==> config.mk <==
export PLATFORM = asap7
export DESIGN_NAME = ahb_manager_arbiter
export DESIGN_NICKNAME = d
export VERILOG_FILES = /design/src/rtl/ahb_manager_arbiter.sv
export SDC_FILE = /design/constraint.sdc
export NUM_CORES = 1
export LEC_CHECK = 0
export ABC_AREA = 1
export BUFFER_PORTS_ARGS = -buffer_cell BUFx2_ASAP7_75t_R
export CAP_MARGIN = 20
export CORE_ASPECT_RATIO = 0.7
export CORE_MARGIN = 1
export CORE_UTILIZATION = 53
export CORNER = TC
export DETAILED_ROUTE_END_ITERATION = 10
export GPL_TIMING_DRIVEN = 0
export PLACE_DENSITY = 0.83
export SETUP_SLACK_MARGIN = 40.0
export SLEW_MARGIN = 10
export SYNTH_ARGS = -nofsm -noshare
export SYNTH_HDL_FRONTEND = slang
export SYNTH_SLANG_ARGS = --single-unit
==> constraint.sdc <==
# times in ps, capacitances in fF
create_clock -name clk -period 435 [get_ports clk]
set_input_delay 87 -clock clk [delete_from_list [all_inputs] [get_ports clk]]
set_output_delay 87 -clock clk [all_outputs]
set_load 5 [all_outputs]
==> src/rtl/ahb_manager_arbiter.sv <==
// ahb_manager_arbiter
//   Two-manager AHB-Lite arbiter in front of ahb_multiplexor.
//   M0 = CPU, M1 = debug controller. Each manager port has a one-deep
//   address-phase capture register. A manager therefore only sees its address
//   accepted once the arbiter can either issue it or hold it.
//
//   Port summary
//     clk, nrst              system clock, async active-low reset
//     m1_lock                M1 wins every arbitration it takes part in
//     mN_h* (N=0,1)          manager address/data phase inputs
//     mN_hrdata/hready/hresp per-manager responses
//     s_h*                   towards ahb_multiplexor (address phase + hwdata)
//     s_hrdata/hready/hresp  responses from ahb_multiplexor
//
//   Port states: FREE (hready=1), PEND (captured, hready=0),
//   DATA (owns the data phase, hready=s_hready).
module ahb_manager_arbiter #(
  parameter bit ROUND_ROBIN = 1'b1,
  parameter int ADDR_W      = 32,
  parameter int DATA_W      = 32
) (
  input  logic              clk,
  input  logic              nrst,
  input  logic              m1_lock,

  input  logic [ADDR_W-1:0] m0_haddr,
  input  logic [2:0]        m0_hburst,
  input  logic [2:0]        m0_hsize,
  input  logic [1:0]        m0_htrans,
  input  logic              m0_hwrite,
  input  logic [DATA_W-1:0] m0_hwdata,
  output logic [DATA_W-1:0] m0_hrdata,
  output logic              m0_hready,
  output logic              m0_hresp,

  input  logic [ADDR_W-1:0] m1_haddr,
  input  logic [2:0]        m1_hburst,
  input  logic [2:0]        m1_hsize,
  input  logic [1:0]        m1_htrans,
  input  logic              m1_hwrite,
  input  logic [DATA_W-1:0] m1_hwdata,
  output logic [DATA_W-1:0] m1_hrdata,
  output logic              m1_hready,
  output logic              m1_hresp,

  output logic [ADDR_W-1:0] s_haddr,
  output logic [2:0]        s_hburst,
  output logic [2:0]        s_hsize,
  output logic [1:0]        s_htrans,
  output logic              s_hwrite,
  output logic [DATA_W-1:0] s_hwdata,
  input  logic [DATA_W-1:0] s_hrdata,
  input  logic              s_hready,
  input  logic              s_hresp
);

  localparam logic [1:0] HTRANS_IDLE = 2'b00;

  // Registered state
  logic [1:0]             pend_v_q, pend_v_d;
  logic [1:0][ADDR_W-1:0] pend_haddr_q, pend_haddr_d;
  logic [1:0][2:0]        pend_hburst_q, pend_hburst_d;
  logic [1:0][2:0]        pend_hsize_q, pend_hsize_d;
  logic [1:0][1:0]        pend_htrans_q, pend_htrans_d;
  logic [1:0]             pend_hwrite_q, pend_hwrite_d;
  logic                   dp_v_q, dp_v_d;
  logic                   dp_own_q, dp_own_d;
  logic                   rr_last_q, rr_last_d;
  logic [ADDR_W-1:0]      hold_haddr_q, hold_haddr_d;
  logic [2:0]             hold_hburst_q, hold_hburst_d;
  logic [2:0]             hold_hsize_q, hold_hsize_d;
  logic                   hold_hwrite_q, hold_hwrite_d;

  // Live manager signals, indexed by port
  logic [1:0][ADDR_W-1:0] live_haddr;
  logic [1:0][2:0]        live_hburst;
  logic [1:0][2:0]        live_hsize;
  logic [1:0][1:0]        live_htrans;
  logic [1:0]             live_hwrite;

  assign live_haddr  = {m1_haddr, m0_haddr};
  assign live_hburst = {m1_hburst, m0_hburst};
  assign live_hsize  = {m1_hsize, m0_hsize};
  assign live_htrans = {m1_htrans, m0_htrans};
  assign live_hwrite = {m1_hwrite, m0_hwrite};

  logic [1:0] port_hready;
  logic [1:0] acc;
  logic [1:0] cand;
  logic [1:0] issue;
  logic [1:0] capture;
  logic       any_cand;
  logic       win;

  logic [ADDR_W-1:0] win_haddr;
  logic [2:0]        win_hburst;
  logic [2:0]        win_hsize;
  logic [1:0]        win_htrans;
  logic              win_hwrite;

  // A pending port must stall; the data-phase owner follows the bus.
  assign port_hready[0] = pend_v_q[0] ? 1'b0 :
                          (dp_v_q && !dp_own_q) ? s_hready : 1'b1;
  assign port_hready[1] = pend_v_q[1] ? 1'b0 :
                          (dp_v_q && dp_own_q) ? s_hready : 1'b1;

  assign acc      = port_hready & {m1_htrans[1], m0_htrans[1]};
  // Arbitration only happens on cycles where the bus can take an address.
  assign cand     = s_hready ? (pend_v_q | acc) : 2'b00;
  assign any_cand = |cand;

  always_comb begin
    win = 1'b0;
    if (cand[1] && (m1_lock || !cand[0])) begin
      win = 1'b1;
    end else if (cand == 2'b11) begin
      // Tie: alternate away from the last winner, or fixed M1 priority.
      win = ROUND_ROBIN ? ~rr_last_q : 1'b1;
    end
  end

  always_comb begin
    if (pend_v_q[win]) begin
      win_haddr  = pend_haddr_q[win];
      win_hburst = pend_hburst_q[win];
      win_hsize  = pend_hsize_q[win];
      win_htrans = pend_htrans_q[win];
      win_hwrite = pend_hwrite_q[win];
    end else begin
      win_haddr  = live_haddr[win];
      win_hburst = live_hburst[win];
      win_hsize  = live_hsize[win];
      win_htrans = live_htrans[win];
      win_hwrite = live_hwrite[win];
    end
  end

  assign issue[0]   = any_cand && !win;
  assign issue[1]   = any_cand && win;
  // Any accepted live address that is not issued this cycle must be held.
  assign capture    = acc & ~issue;

  always_comb begin
    pend_v_d      = (pend_v_q & ~issue) | capture;
    pend_haddr_d  = pend_haddr_q;
    pend_hburst_d = pend_hburst_q;
    pend_hsize_d  = pend_hsize_q;
    pend_htrans_d = pend_htrans_q;
    pend_hwrite_d = pend_hwrite_q;
    for (int n = 0; n < 2; n++) begin
      if (capture[n]) begin
        pend_haddr_d[n]  = live_haddr[n];
        pend_hburst_d[n] = live_hburst[n];
        pend_hsize_d[n]  = live_hsize[n];
        pend_htrans_d[n] = live_htrans[n];
        pend_hwrite_d[n] = live_hwrite[n];
      end
    end

    dp_v_d        = dp_v_q;
    dp_own_d      = dp_own_q;
    rr_last_d     = rr_last_q;
    hold_haddr_d  = hold_haddr_q;
    hold_hburst_d = hold_hburst_q;
    hold_hsize_d  = hold_hsize_q;
    hold_hwrite_d = hold_hwrite_q;
    if (s_hready) begin
      dp_v_d = any_cand;
      if (any_cand) begin
        dp_own_d      = win;
        rr_last_d     = win;
        hold_haddr_d  = win_haddr;
        hold_hburst_d = win_hburst;
        hold_hsize_d  = win_hsize;
        hold_hwrite_d = win_hwrite;
      end
    end
  end

  always_ff @(posedge clk or negedge nrst) begin
    if (!nrst) begin
      pend_v_q      <= '0;
      pend_haddr_q  <= '0;
      pend_hburst_q <= '0;
      pend_hsize_q  <= '0;
      pend_htrans_q <= '0;
      pend_hwrite_q <= '0;
      dp_v_q        <= 1'b0;
      dp_own_q      <= 1'b0;
      rr_last_q     <= 1'b1;
      hold_haddr_q  <= '0;
      hold_hburst_q <= '0;
      hold_hsize_q  <= '0;
      hold_hwrite_q <= 1'b0;
    end else begin
      pend_v_q      <= pend_v_d;
      pend_haddr_q  <= pend_haddr_d;
      pend_hburst_q <= pend_hburst_d;
      pend_hsize_q  <= pend_hsize_d;
      pend_htrans_q <= pend_htrans_d;
      pend_hwrite_q <= pend_hwrite_d;
      dp_v_q        <= dp_v_d;
      dp_own_q      <= dp_own_d;
      rr_last_q     <= rr_last_d;
      hold_haddr_q  <= hold_haddr_d;
      hold_hburst_q <= hold_hburst_d;
      hold_hsize_q  <= hold_hsize_d;
      hold_hwrite_q <= hold_hwrite_d;
    end
  end

  // Without an issue this cycle the bus sees IDLE over the last address,
  // which also keeps the address stable through wait states.
  assign s_haddr  = any_cand ? win_haddr  : hold_haddr_q;
  assign s_hburst = any_cand ? win_hburst : hold_hburst_q;
  assign s_hsize  = any_cand ? win_hsize  : hold_hsize_q;
  assign s_hwrite = any_cand ? win_hwrite : hold_hwrite_q;
  assign s_htrans = any_cand ? win_htrans : HTRANS_IDLE;
  assign s_hwdata = dp_own_q ? m1_hwdata : m0_hwdata;

  assign m0_hrdata = s_hrdata;
  assign m1_hrdata = s_hrdata;
  assign m0_hready = port_hready[0];
  assign m1_hready = port_hready[1];
  assign m0_hresp  = dp_v_q && !dp_own_q && s_hresp;
  assign m1_hresp  = dp_v_q &&  dp_own_q && s_hresp;

endmodule

==> key figures, run 1 <==
Yosys
  – Yosys top cell by area: DFFASRHQNx1
  – Yosys reg bits: 126
  – Synth top area share: 0.379
  – Seq/Total Area, Yosys: 0.379
  – Post-synth cell types: 22
  – Yosys synthesis warning count: 1
  – Post-Syn Instances: 1037
  – Synthesized cell area: 126 um^2
  – Synth area leaders: DFFASRHQNx1 (38%), OAI21x1 (15%), NAND2x1 (11%)
  – Average cell area after synthesis: 0.122 um^2

Drt
  – Routed wl M4: 551 um
  – M2 wire length: 1.08 mm
  – DR pass1 iterations: 4
  – Final ANT Viol Nets: 0
  – M3 wire length: 1.52 mm
  – Via density: 6.82
  – Routed len/inst: 2.13 um
  – Routed Wire Length: 3.41 mm
  – DRC: 0
  – DR vias: 10930
  – Iter 0 DRT Violations: 169

Final layout
  – Commonest non-fill, non-tap cell in the layout: BUFx2
  – Design Area, Final: 167 um^2
  – Area of the multi-input gates: 63.8 um^2
  – Register Area: 47.8 um^2
  – Diode count: 0
  – Fin nets: 1680
  – Area grow syn2layout: 32.7%
  – Layout cell share with drive strength beyond 1: 0.384
  – Fillcell total: 1231
  – Commonest non-fill, non-tap cells in the layout: BUFx2 (343), OAI21x1 (163), NAND2x1 (160)
  – Final cell count without fillers: 1603

Critical path
  – CP Capture Type: primary output
  – CP Launch Type: flop
  – CP required: 348 ps
  – CP arrival: 401 ps
  – Worst Path Buf+Inv: 5
  – Critical path class: flop to primary output
  – Critical path peak fanout: 10
  – CP cell instances: BUFx3, NOR3x2, OAI21x1, AOI21x1, BUFx6f, NAND2x2, NAND2x2, INVx5, BUFx12f, OAI21x1, NOR2x1, BUFx3
  – R2R depth: 14
  – Crit path depth: 12
  – Critical Path Slowest Stage Cell: DFFASRHQNx1
  – Cell family with most CP delay: buffers and inverters
  – Critical path's largest stage delay: 65 ps

Place
  – Cell Area, Placed: 156 um^2
  – Estimated wirelength of the detail-placed design: 2.62 mm
  – Dpl ws: -21.5 ps
  – Dpl cells: 1549
  – I/O Buffers: 291
  – Gp weighted congestion: 0.580

Min path
  – Hold Path Class: primary input to async pin

Pwr
  – Switching power: 1040 uW
  – Clock power share: 0.151
  – Max VDD drop: 0.00421 V
  – Power per cell area: 14300 nW/um^2
  – Comb pwr share: 0.581
  – Sw Ratio: 0.436
  – Register share of total power: 0.268
  – Overall Power: 2390 uW
  – Power Internal: 1350 uW
  – Leakage: 0.122 uW

Timing
  – Min cycle time layout: 488 ps
  – Worst rel slew slack: 0.662
  – Pins Over Slew Limit: 0
  – Setup TNS: -1841 ps
  – Slew of the pin with the lowest slew margin: 108 ps
  – Setup WS post-layout: -53.1 ps
  – RSZ-0062 raised after global routing: yes
  – Final period util: 1.12
  – Final Hold Viols: 0
  – Setup violators final: 41
  – Max Freq: 2050 MHz
  – Clock Skew: 5.17 ps

Die
  – Cell Rows: 47
  – Initial Utilization: 0.541
  – Core area: 233 um^2
  – Die width: 20.4 um
  – Die H: 14.9 um
  – I/O pins: 324
  – Die Area: 305 um^2

Clocking
  – Worst-skew pair later-pin latency: 84 ps
  – CTS tree: done
  – Root Driver: BUFx4
  – Number of buffers created by CTS: 17
  – Bufs on Longest Clock Path: 2
  – Clk slew on worst S/H paths: 15 ps
  – H-tree depth: 4
  – Clock Sinks: 126

Global route
  – First-pass GRT wire length: 5.21 mm
  – Gr usage total: 0.136
  – GRT Residual Overflow: 0
  – Pin count of the biggest net entering global routing: 51
  – Number of global-route vias before repair: 10193

Status
  – Status: finished with violations
  – Failing checks: negative setup slack

Run
  – Maxcap violations: 0
[power by group through the flow]
stage	clock [uW]	sequential, uW	combinational, uW
after floorplan	0	639	1020
after global placement	0	645	1250
after detailed placement	0	649	1270
after CTS	362	641	1370
after global routing	373	649	1450
final	361	642	1390
[cell type report]
class | instances | area share
Buffer | 126 | 0.0691
Sequential cell | 126 | 0.286
Multi-Input combinational cell | 654 | 0.382
Tap cell | 94 | 0.0164
Timing Repair Buffer | 316 | 0.149
Tie cell | 126 | 0.0329
Clock inverter | 8 | 0.00384
Inverter | 130 | 0.0350
Clock buffer | 23 | 0.0263
[metal layers]
metal  vias to the layer above  GRT usage  share of wire
M1                        3986          -              -
M2                        5673      0.317           0.32
M3                        1010      0.254           0.45
M4                         261     0.0467           0.16
M5                           0     0.0578          0.074
M6                           0          0              0
M7                           -          0              0
[worst paths after layout]
path / start / end / slack (ps)
min: nrst / hold_haddr_q[21] / 20
max reg2reg: dp_own_q / hold_hburst_q[2] / 104
min reg2reg: pend_htrans_q[1] / pend_htrans_q[1] / 57
max: dp_v_q / s_htrans[0] / -53
max in group asynchronous: nrst / rr_last_q / 300
min in group clk: m0_hburst[0] / pend_hburst_q[0] / 24
[registers in the layout, indices dropped and copies added, names as in the netlist]
signal / cells
pend_hwrite_q: 2
hold_hburst_q: 3
dp_v_q: 1
pend_haddr_q: 64
hold_hsize_q: 3
pend_v_q: 2
dp_own_q: 1
hold_haddr_q: 32
rr_last_q: 1
pend_htrans_q: 4
pend_hsize_q: 6
hold_hwrite_q: 1
pend_hburst_q: 6
[cell families (layout without fill, tap and decap cells)]
kind of cell           Yosys count  in the layout  share of synthesized area
AO/OA/AOI/OAI                  285            285                      0.236
buffers and inverters          256            603                      0.124
flip-flops                     126            126                      0.379
other                            1            126                   0.000347
AND/OR/NAND/NOR                369            369                      0.261
[what timing repair did]
| action | in CTS | in global routing |
|---|---|---|
| gates resized for setup | 106 | 13 |
| pin swaps | 9 | 2 |
| cloned | 1 | 0 |
| hold buffers | 0 | 0 |
| endpoints found under the setup margin | 41 | 53 |
| setup buffers | 14 | 8 |
| endpoints found under the hold margin | 0 | 0 |
[metrics by stage]
step,hold slack (ps),utilization
floorplan,53.2,-
global placement,55.0,0.667
detailed placement,55.2,0.671
CTS,19.7,0.712
global route,18.5,0.718
finish,20.1,0.718
[synth_stat cells]
cell type,n
OR2x2,39
NOR3x2,1
NAND2x2,3
TIEHIx1,1
AND3x1,41
OA21x2,1
BUFx2,108
AO21x1,117
NAND2x1,160
NOR2x1,86
BUFx4f,8
NOR2x2,2
INVx4,1
OAI21x1,163
NAND3x1,1
AND2x2,36
AOI21x1,4
DFFASRHQNx1,126
INVx2,2
BUFx3,7
INVx1,127
BUFx6f,3
Power figures use the tool's default switching activity.
==> inputs of run 2 (changes only) <==
- CORE_UTILIZATION: 53 -> 54
- CTS_BUF_LIST: not set -> BUFx4_ASAP7_75t_R
- PLACE_DENSITY: 0.83 -> 0.84
- REMOVE_ABC_BUFFERS: not set -> 1
==> run 2 against run 1 <==
Against the previous run: the run still ends with negative setup slack unresolved; first-iteration DRC count up 18%; largest cell class unchanged; clock power decreased by 37%; die area fell by 1.6%; critical path depth increased by 2; non-clock buffer count shrank 108; via count shrank 6.2%; wire length decreased by 2.8%; core utilization down 0.84 points; clock skew is 0.89 ps higher; count of clock-buffer cells in the layout shrank 6; critical path type unchanged.
==> key figures, run 2 (same netlist as run 1, synthesis figures left out) <==
Drt
  – Routed Wire Length: 3.32 mm (-2.8%)
  – M2 wire length: 1.11 mm (+2.7%)
  – DR vias: 10257 (-6.2%)
  – Via density: 6.82 (about the same)
  – Routed wl M4: 526 um (-4.5%)
  – DRC: 0 (unchanged)
  – DR pass1 iterations: 4 (unchanged)
  – M3 wire length: 1.38 mm (-9.4%)
  – Iter 0 DRT Violations: 200 (+18%)
  – Routed len/inst: 2.20 um (+3.5%)
  – Top Layer Used: M7
  – Final ANT Viol Nets: 0 (unchanged)

Final layout
  – Layout cell share with drive strength beyond 1: 0.348 (-0.0357)
  – Largest registers: pend_haddr_q x64, hold_haddr_q x32
  – Commonest non-fill, non-tap cell in the layout: BUFx2
  – Fin nets: 1582 (-5.8%)
  – Max reg flops: 64 (unchanged)
  – Design Area, Final: 164 um^2 (-2.0%)
  – Diode count: 0 (unchanged)
  – Commonest non-fill, non-tap cells in the layout: BUFx2 (185), OAI21x1 (163), NAND2x1 (149)
  – Reg with most FFs: pend_haddr_q
  – Area grow syn2layout: 29.9%

Timing
  – Setup violators final: 41 (unchanged)
  – Final period util: 1.15 (+0.0312)
  – Max Freq: 1990 MHz (-2.7%)
  – Final Hold Viols: 0 (unchanged)
  – Worst rel slew slack: 0.722 (+0.0600)
  – Clock Skew: 6.06 ps (+0.886 ps)
  – Min cycle time layout: 502 ps (+13.6 ps)
  – Setup WS post-layout: -66.7 ps (-13.6 ps)
  – Hold Slack: 19.8 ps (-0.304 ps)
  – Pins Over Slew Limit: 0 (unchanged)
  – RSZ-0062 raised after global routing: yes
  – Slew of the pin with the lowest slew margin: 89.0 ps (-19.2 ps)

Clocking
  – Number of buffers created by CTS: 17 (unchanged)
  – Clk slew on worst S/H paths: 26 ps (+11 ps)
  – CTS Hold Bufs: 0 (unchanged)
  – Root Driver: BUFx4
  – H-tree depth: 4 (unchanged)
  – Bufs on Longest Clock Path: 2 (unchanged)
  – CTS tree: done
  – Worst-skew pair later-pin latency: 75 ps (-9 ps)
  – Clock Sinks: 126 (unchanged)

Critical path
  – CP Launch Type: flop
  – CP Capture Type: primary output
  – Critical path's largest stage delay: 71 ps (+6 ps)
  – Critical path class: flop to primary output
  – CP cell instances: BUFx3, BUFx6f, NAND3x2, AOI21x1, OAI21x1, BUFx6f, BUFx12f, BUFx12f, BUFx12f, NAND2x2, NAND2x1, OAI21x1, OAI21x1, BUFx3
  – CP required: 348 ps (about the same)
  – CP arrival: 415 ps (+14 ps)
  – Critical path peak fanout: 6 (-4)
  – Critical Path Slowest Stage Cell: DFFASRHQNx1

Min path
  – Hold Path Class: primary input to async pin

Pwr
  – Power per cell area: 14100 nW/um^2 (-1.2%)
  – Max VDD drop: 0.00385 V (-8.5%)
  – Leakage: 0.122 uW (+0.74%)

Status
  – Status: finished with violations
  – Failing checks: negative setup slack

Global route
  – Number of global-route vias before repair: 9480 (-7.0%)
  – Pin count of the biggest net entering global routing: 51 (unchanged)
  – GRT Residual Overflow: 0 (unchanged)
  – First-pass GRT wire length: 4.96 mm (-4.8%)
  – Gr usage total: 0.133 (-0.00354)

Place
  – Estimated wirelength of the detail-placed design: 2.20 mm (-16%)
  – Gp weighted congestion: 0.548 (-5.6%)
  – I/O Buffers: 227 (-22%)
  – Cell Area, Placed: 147 um^2 (-5.9%)

Run
  – Maxcap violations: 0 (unchanged)

Die
  – Initial Utilization: 0.546 (+0.00482)
  – Core area: 231 um^2 (-0.88%)
  – Die Area: 300 um^2 (-1.6%)
  – I/O pins: 324 (unchanged)
  – Die H: 14.8 um (-0.81%)
  – Cell Rows: 47 (unchanged)
  – Die width: 20.3 um (-0.84%)
[run 2: cell types whose count changed in the layout (fill, tap and decap cells not counted), moves of 4 or more]
cell     before  now
BUFx10       19    1
BUFx16f       0    4
INVx6         1    5
BUFx2       343  185
BUFx12f       7   21
BUFx4f       11    3
NAND2x2       3   20
NAND2x1     160  149
BUFx6f       10   15
BUFx4         2   22
BUFx3        69   98
[run 2: per-stage QoR]
stage | TNS, ps | power, uW | utilization | setup slack [ps] | std cells
after floorplan | -95302 | 1630 | - | -769 | 1036
after global placement | -127677 | 1870 | 0.611 | -1004 | 1357
after detailed placement | -38323 | 1880 | 0.637 | -463 | 1387
after CTS | -2138 | 2260 | 0.695 | -57.3 | 1484
after global routing | -3052 | 2400 | 0.710 | -81.7 | 1505
final | -2396 | 2320 | 0.710 | -66.7 | 1505
[run 2: final cells by class]
cell class / instances / area, um^2
clock buffer: 17 / 1.74
sequential: 126 / 47.8
fill: 1147 / 67.1
timing repair inverter: 4 / 0.510
inverter: 130 / 5.96
timing repair buffer: 334 / 33.0
clock inverter: 14 / 1.20
tie: 126 / 5.51
tap: 94 / 2.74
multi-input combinational: 660 / 65.4
[run 2: per-layer routing]
layer,global-route usage,up-vias
M7,0,-
M6,0.0264,14
M5,0.0399,58
M4,0.0620,257
M3,0.234,860
M2,0.307,5274
M1,-,3794
[run 2: path summary, 6_finish.rpt]
kind / start / to / slack, ps / cells past startpoint
worst max-delay path: dp_own_q / s_haddr[10] / -67 / 14
worst min-delay path: nrst / hold_haddr_q[28] / 20 / 1
worst max register to register: dp_own_q / pend_hsize_q[3] / 42 / 10
worst min register to register: pend_htrans_q[3] / pend_htrans_q[3] / 56 / 1
max in group asynchronous: nrst / rr_last_q / 300 / 2
min in group clk: m0_haddr[13] / pend_haddr_q[13] / 30 / 2
[run 2: what timing repair did]
item | CTS | global route
pin swaps | 39 | 16
gates resized for setup | 101 | 35
gates cloned | 16 | 3
endpoints found under the setup margin | 201 | 58
endpoints found under the hold margin | 0 | 0
setup buffers | 50 | 18
[run 2: critical path, delay by kind of cell (launching register included)]
kind / cells / cell delay, ps
AND/OR/NAND/NOR: 3 / 35
buffers and inverters: 7 / 151
flip-flops: 1 / 71
AO/OA/AOI/OAI: 4 / 77
[run 2: report_power, final]
part	internal (uW)	total (uW)	switching [uW]
Sequential	566	635	69.3
Clock	84.9	227	143
Combinational	620	1460	835
Total	1270	2320	1050
==> inputs of run 3 (changes only) <==
- CORE_UTILIZATION: 54 -> 53
- CTS_BUF_LIST: BUFx4_ASAP7_75t_R -> not set
- PLACE_DENSITY: 0.84 -> 0.83
==> run 3 against run 2 <==
Against the previous run: clock power increased by 67%; sequential power increased by 0.9%; cell count increased by 2.8%; core utilization increased by 4.2 points; setup slack got worse by 1.7 ps; combinational power increased by 12%; count of clock-buffer cells in the layout increased by 11; the run still ends with negative setup slack unresolved; non-clock buffer count increased by 39; critical endpoint is now s_haddr[5].
==> key figures, run 3 (same netlist as run 1, synthesis figures left out) <==
Status
  – Status: finished with violations
  – Failing checks: negative setup slack

Final layout
  – Fillcell total: 1043 (-9.1%)
  – Largest registers: pend_haddr_q x64, hold_haddr_q x32
  – Max reg flops: 64 (unchanged)
  – Layout cell share with drive strength beyond 1: 0.385 (+0.0367)
  – Diode count: 0 (unchanged)
  – Commonest non-fill, non-tap cell in the layout: OAI21x1
  – Commonest non-fill, non-tap cells in the layout: OAI21x1 (163), BUFx2 (160), BUFx3 (149)
  – Area grow syn2layout: 38.8%
  – Fin nets: 1625 (+2.7%)
  – Reg with most FFs: pend_haddr_q

Global route
  – Pin count of the biggest net entering global routing: 51 (unchanged)
  – Gr usage total: 0.139 (+0.00655)
  – GRT Residual Overflow: 0 (unchanged)
  – First-pass GRT wire length: 5.30 mm (+6.9%)
  – Number of global-route vias before repair: 9961 (+5.1%)

Timing
  – Min cycle time layout: 503 ps (+1.72 ps)
  – Final Hold Viols: 0 (unchanged)
  – Setup violators final: 41 (unchanged)
  – Worst rel slew slack: 0.620 (-0.102)
  – Hold Slack: 18.2 ps (-1.56 ps)
  – Pins Over Slew Limit: 0 (unchanged)
  – Slew of the pin with the lowest slew margin: 121 ps (+32.5 ps)
  – RSZ-0062 raised after global routing: yes
  – Clock Skew: 5.01 ps (-1.05 ps)
  – Max Freq: 1990 MHz (-0.34%)
  – Final period util: 1.16 (+0.00396)
  – Setup WS post-layout: -68.4 ps (-1.72 ps)

Drt
  – DR vias: 10970 (+7.0%)
  – DR pass1 iterations: 4 (unchanged)
  – M3 wire length: 1.67 mm (+21%)
  – Routed Wire Length: 3.74 mm (+13%)
  – Final ANT Viol Nets: 0 (unchanged)
  – M2 wire length: 1.15 mm (+3.2%)
  – Iter 0 DRT Violations: 221 (+11%)
  – DRC: 0 (unchanged)
  – Via density: 7.09 (+4.0%)
  – Routed wl M4: 617 um (+17%)
  – Routed len/inst: 2.42 um (+9.8%)

Die
  – Initial Utilization: 0.541 (-0.00482)
  – Cell Rows: 47 (unchanged)
  – Die Area: 305 um^2 (+1.7%)
  – Core area: 233 um^2 (+0.89%)
  – I/O pins: 324 (unchanged)
  – Die width: 20.4 um (+0.85%)
  – Die H: 14.9 um (+0.82%)

Clocking
  – Clk slew on worst S/H paths: 15 ps (-12 ps)
  – H-tree depth: 4 (unchanged)
  – Bufs on Longest Clock Path: 2 (unchanged)
  – Number of buffers created by CTS: 17 (unchanged)
  – Root Driver: BUFx4
  – Worst-skew pair later-pin latency: 84 ps (+9 ps)
  – CTS Hold Bufs: 0 (unchanged)
  – Clock Sinks: 126 (unchanged)
  – CTS tree: done

Critical path
  – Critical Path Slowest Stage Cell: DFFASRHQNx1
  – CP Capture Type: primary output
  – CP required: 348 ps (about the same)
  – Cell family with most CP delay: buffers and inverters
  – Critical path peak fanout: 7 (+1)
  – CP arrival: 416 ps (+2 ps)
  – CP cell instances: BUFx6f, INVx8, NOR3x2, OAI21x1, AOI21x1, BUFx3, BUFx12f, BUFx12f, BUFx12f, NAND2x2, NAND2x1, OAI21x1, OAI21x1, BUFx3
  – Critical path's largest stage delay: 69 ps (-2 ps)
  – Critical path class: flop to primary output
  – CP Launch Type: flop
  – Worst Path Buf+Inv: 7 (unchanged)

Pwr
  – Leakage: 0.139 uW (+14%)
  – Overall Power: 2650 uW (+14%)
  – Power per cell area: 15100 nW/um^2 (+6.9%)
  – Max VDD drop: 0.00405 V (+5.1%)

Place
  – I/O Buffers: 227 (unchanged)
  – Estimated wirelength of the detail-placed design: 2.23 mm (+1.1%)
  – Gp weighted congestion: 0.539 (-1.7%)

Run
  – Maxcap violations: 0 (unchanged)

Min path
  – Hold Path Class: primary input to async pin
-- run 3: cell types whose count changed in the layout (fill, tap and decap cells not counted), sizes merged --
| cell | before | now |
|---|---|---|
| BUF | 351 | 401 |
| INV | 148 | 140 |
| NAND2 | 169 | 168 |
| NOR2 | 88 | 89 |
-- run 3: path summary, 6_finish.rpt --
path / startpoint / to / slack [ps] / cells past startpoint
setup / recovery: dp_own_q / s_haddr[5] / -68 / 14
hold / removal: nrst / hold_haddr_q[15] / 18 / 1
setup reg to reg: dp_own_q / pend_haddr_q[62] / 51 / 11
hold reg to reg: pend_htrans_q[3] / pend_htrans_q[3] / 56 / 1
max in group asynchronous: nrst / rr_last_q / 282 / 2
min in group clk: m0_haddr[30] / pend_haddr_q[30] / 25 / 2
-- run 3: area by class of cell --
| class | count | area [um^2] | share of cell area |
|---|---|---|---|
| Sequential cell | 126 | 47.8 | 0.273 |
| Clock buffer | 28 | 5.16 | 0.0295 |
| Tap cell | 94 | 2.74 | 0.0157 |
| Clock inverter | 2 | 0.160 | 0.000916 |
| Inverter | 130 | 6.02 | 0.0344 |
| Timing Repair inverter | 8 | 1.44 | 0.00825 |
| Timing Repair Buffer | 373 | 38.0 | 0.217 |
| Tie cell | 126 | 5.51 | 0.0315 |
| Multi-Input combinational cell | 660 | 68.2 | 0.390 |
-- run 3: metrics by stage --
step | area (um^2) | cells | util | setup WS (ps) | setup TNS (ps)
after floorplan | 122 | 1036 | - | -769 | -95302
after CTS | 169 | 1514 | 0.723 | -66.6 | -2517
after detailed placement | 147 | 1387 | 0.632 | -456 | -37829
after global routing | 175 | 1547 | 0.751 | -87.5 | -3370
final | 175 | 1547 | 0.751 | -68.4 | -2568
after global placement | 141 | 1357 | 0.605 | -1005 | -127795
-- run 3: what timing repair did --
item	CTS	global route
cloned	18	5
hold endpoints to repair	0	0
pin swaps	70	37
setup buffers	79	28
gates resized for setup	171	85
setup endpoints to repair	201	83
-- run 3: report_power, final --
part	leakage (uW)	switching (uW)	internal, uW
Combinational	0.110	911	716
Clock	0.00773	139	241
Sequential	0.0217	71.6	570
Total	0.139	1120	1530
-- run 3: layer usage --
layer  GRT usage  part of all wire
M2         0.314              0.31
M3         0.250              0.45
M4        0.0637              0.16
M5        0.0479             0.061
M6        0.0287             0.020
M7             0                 0
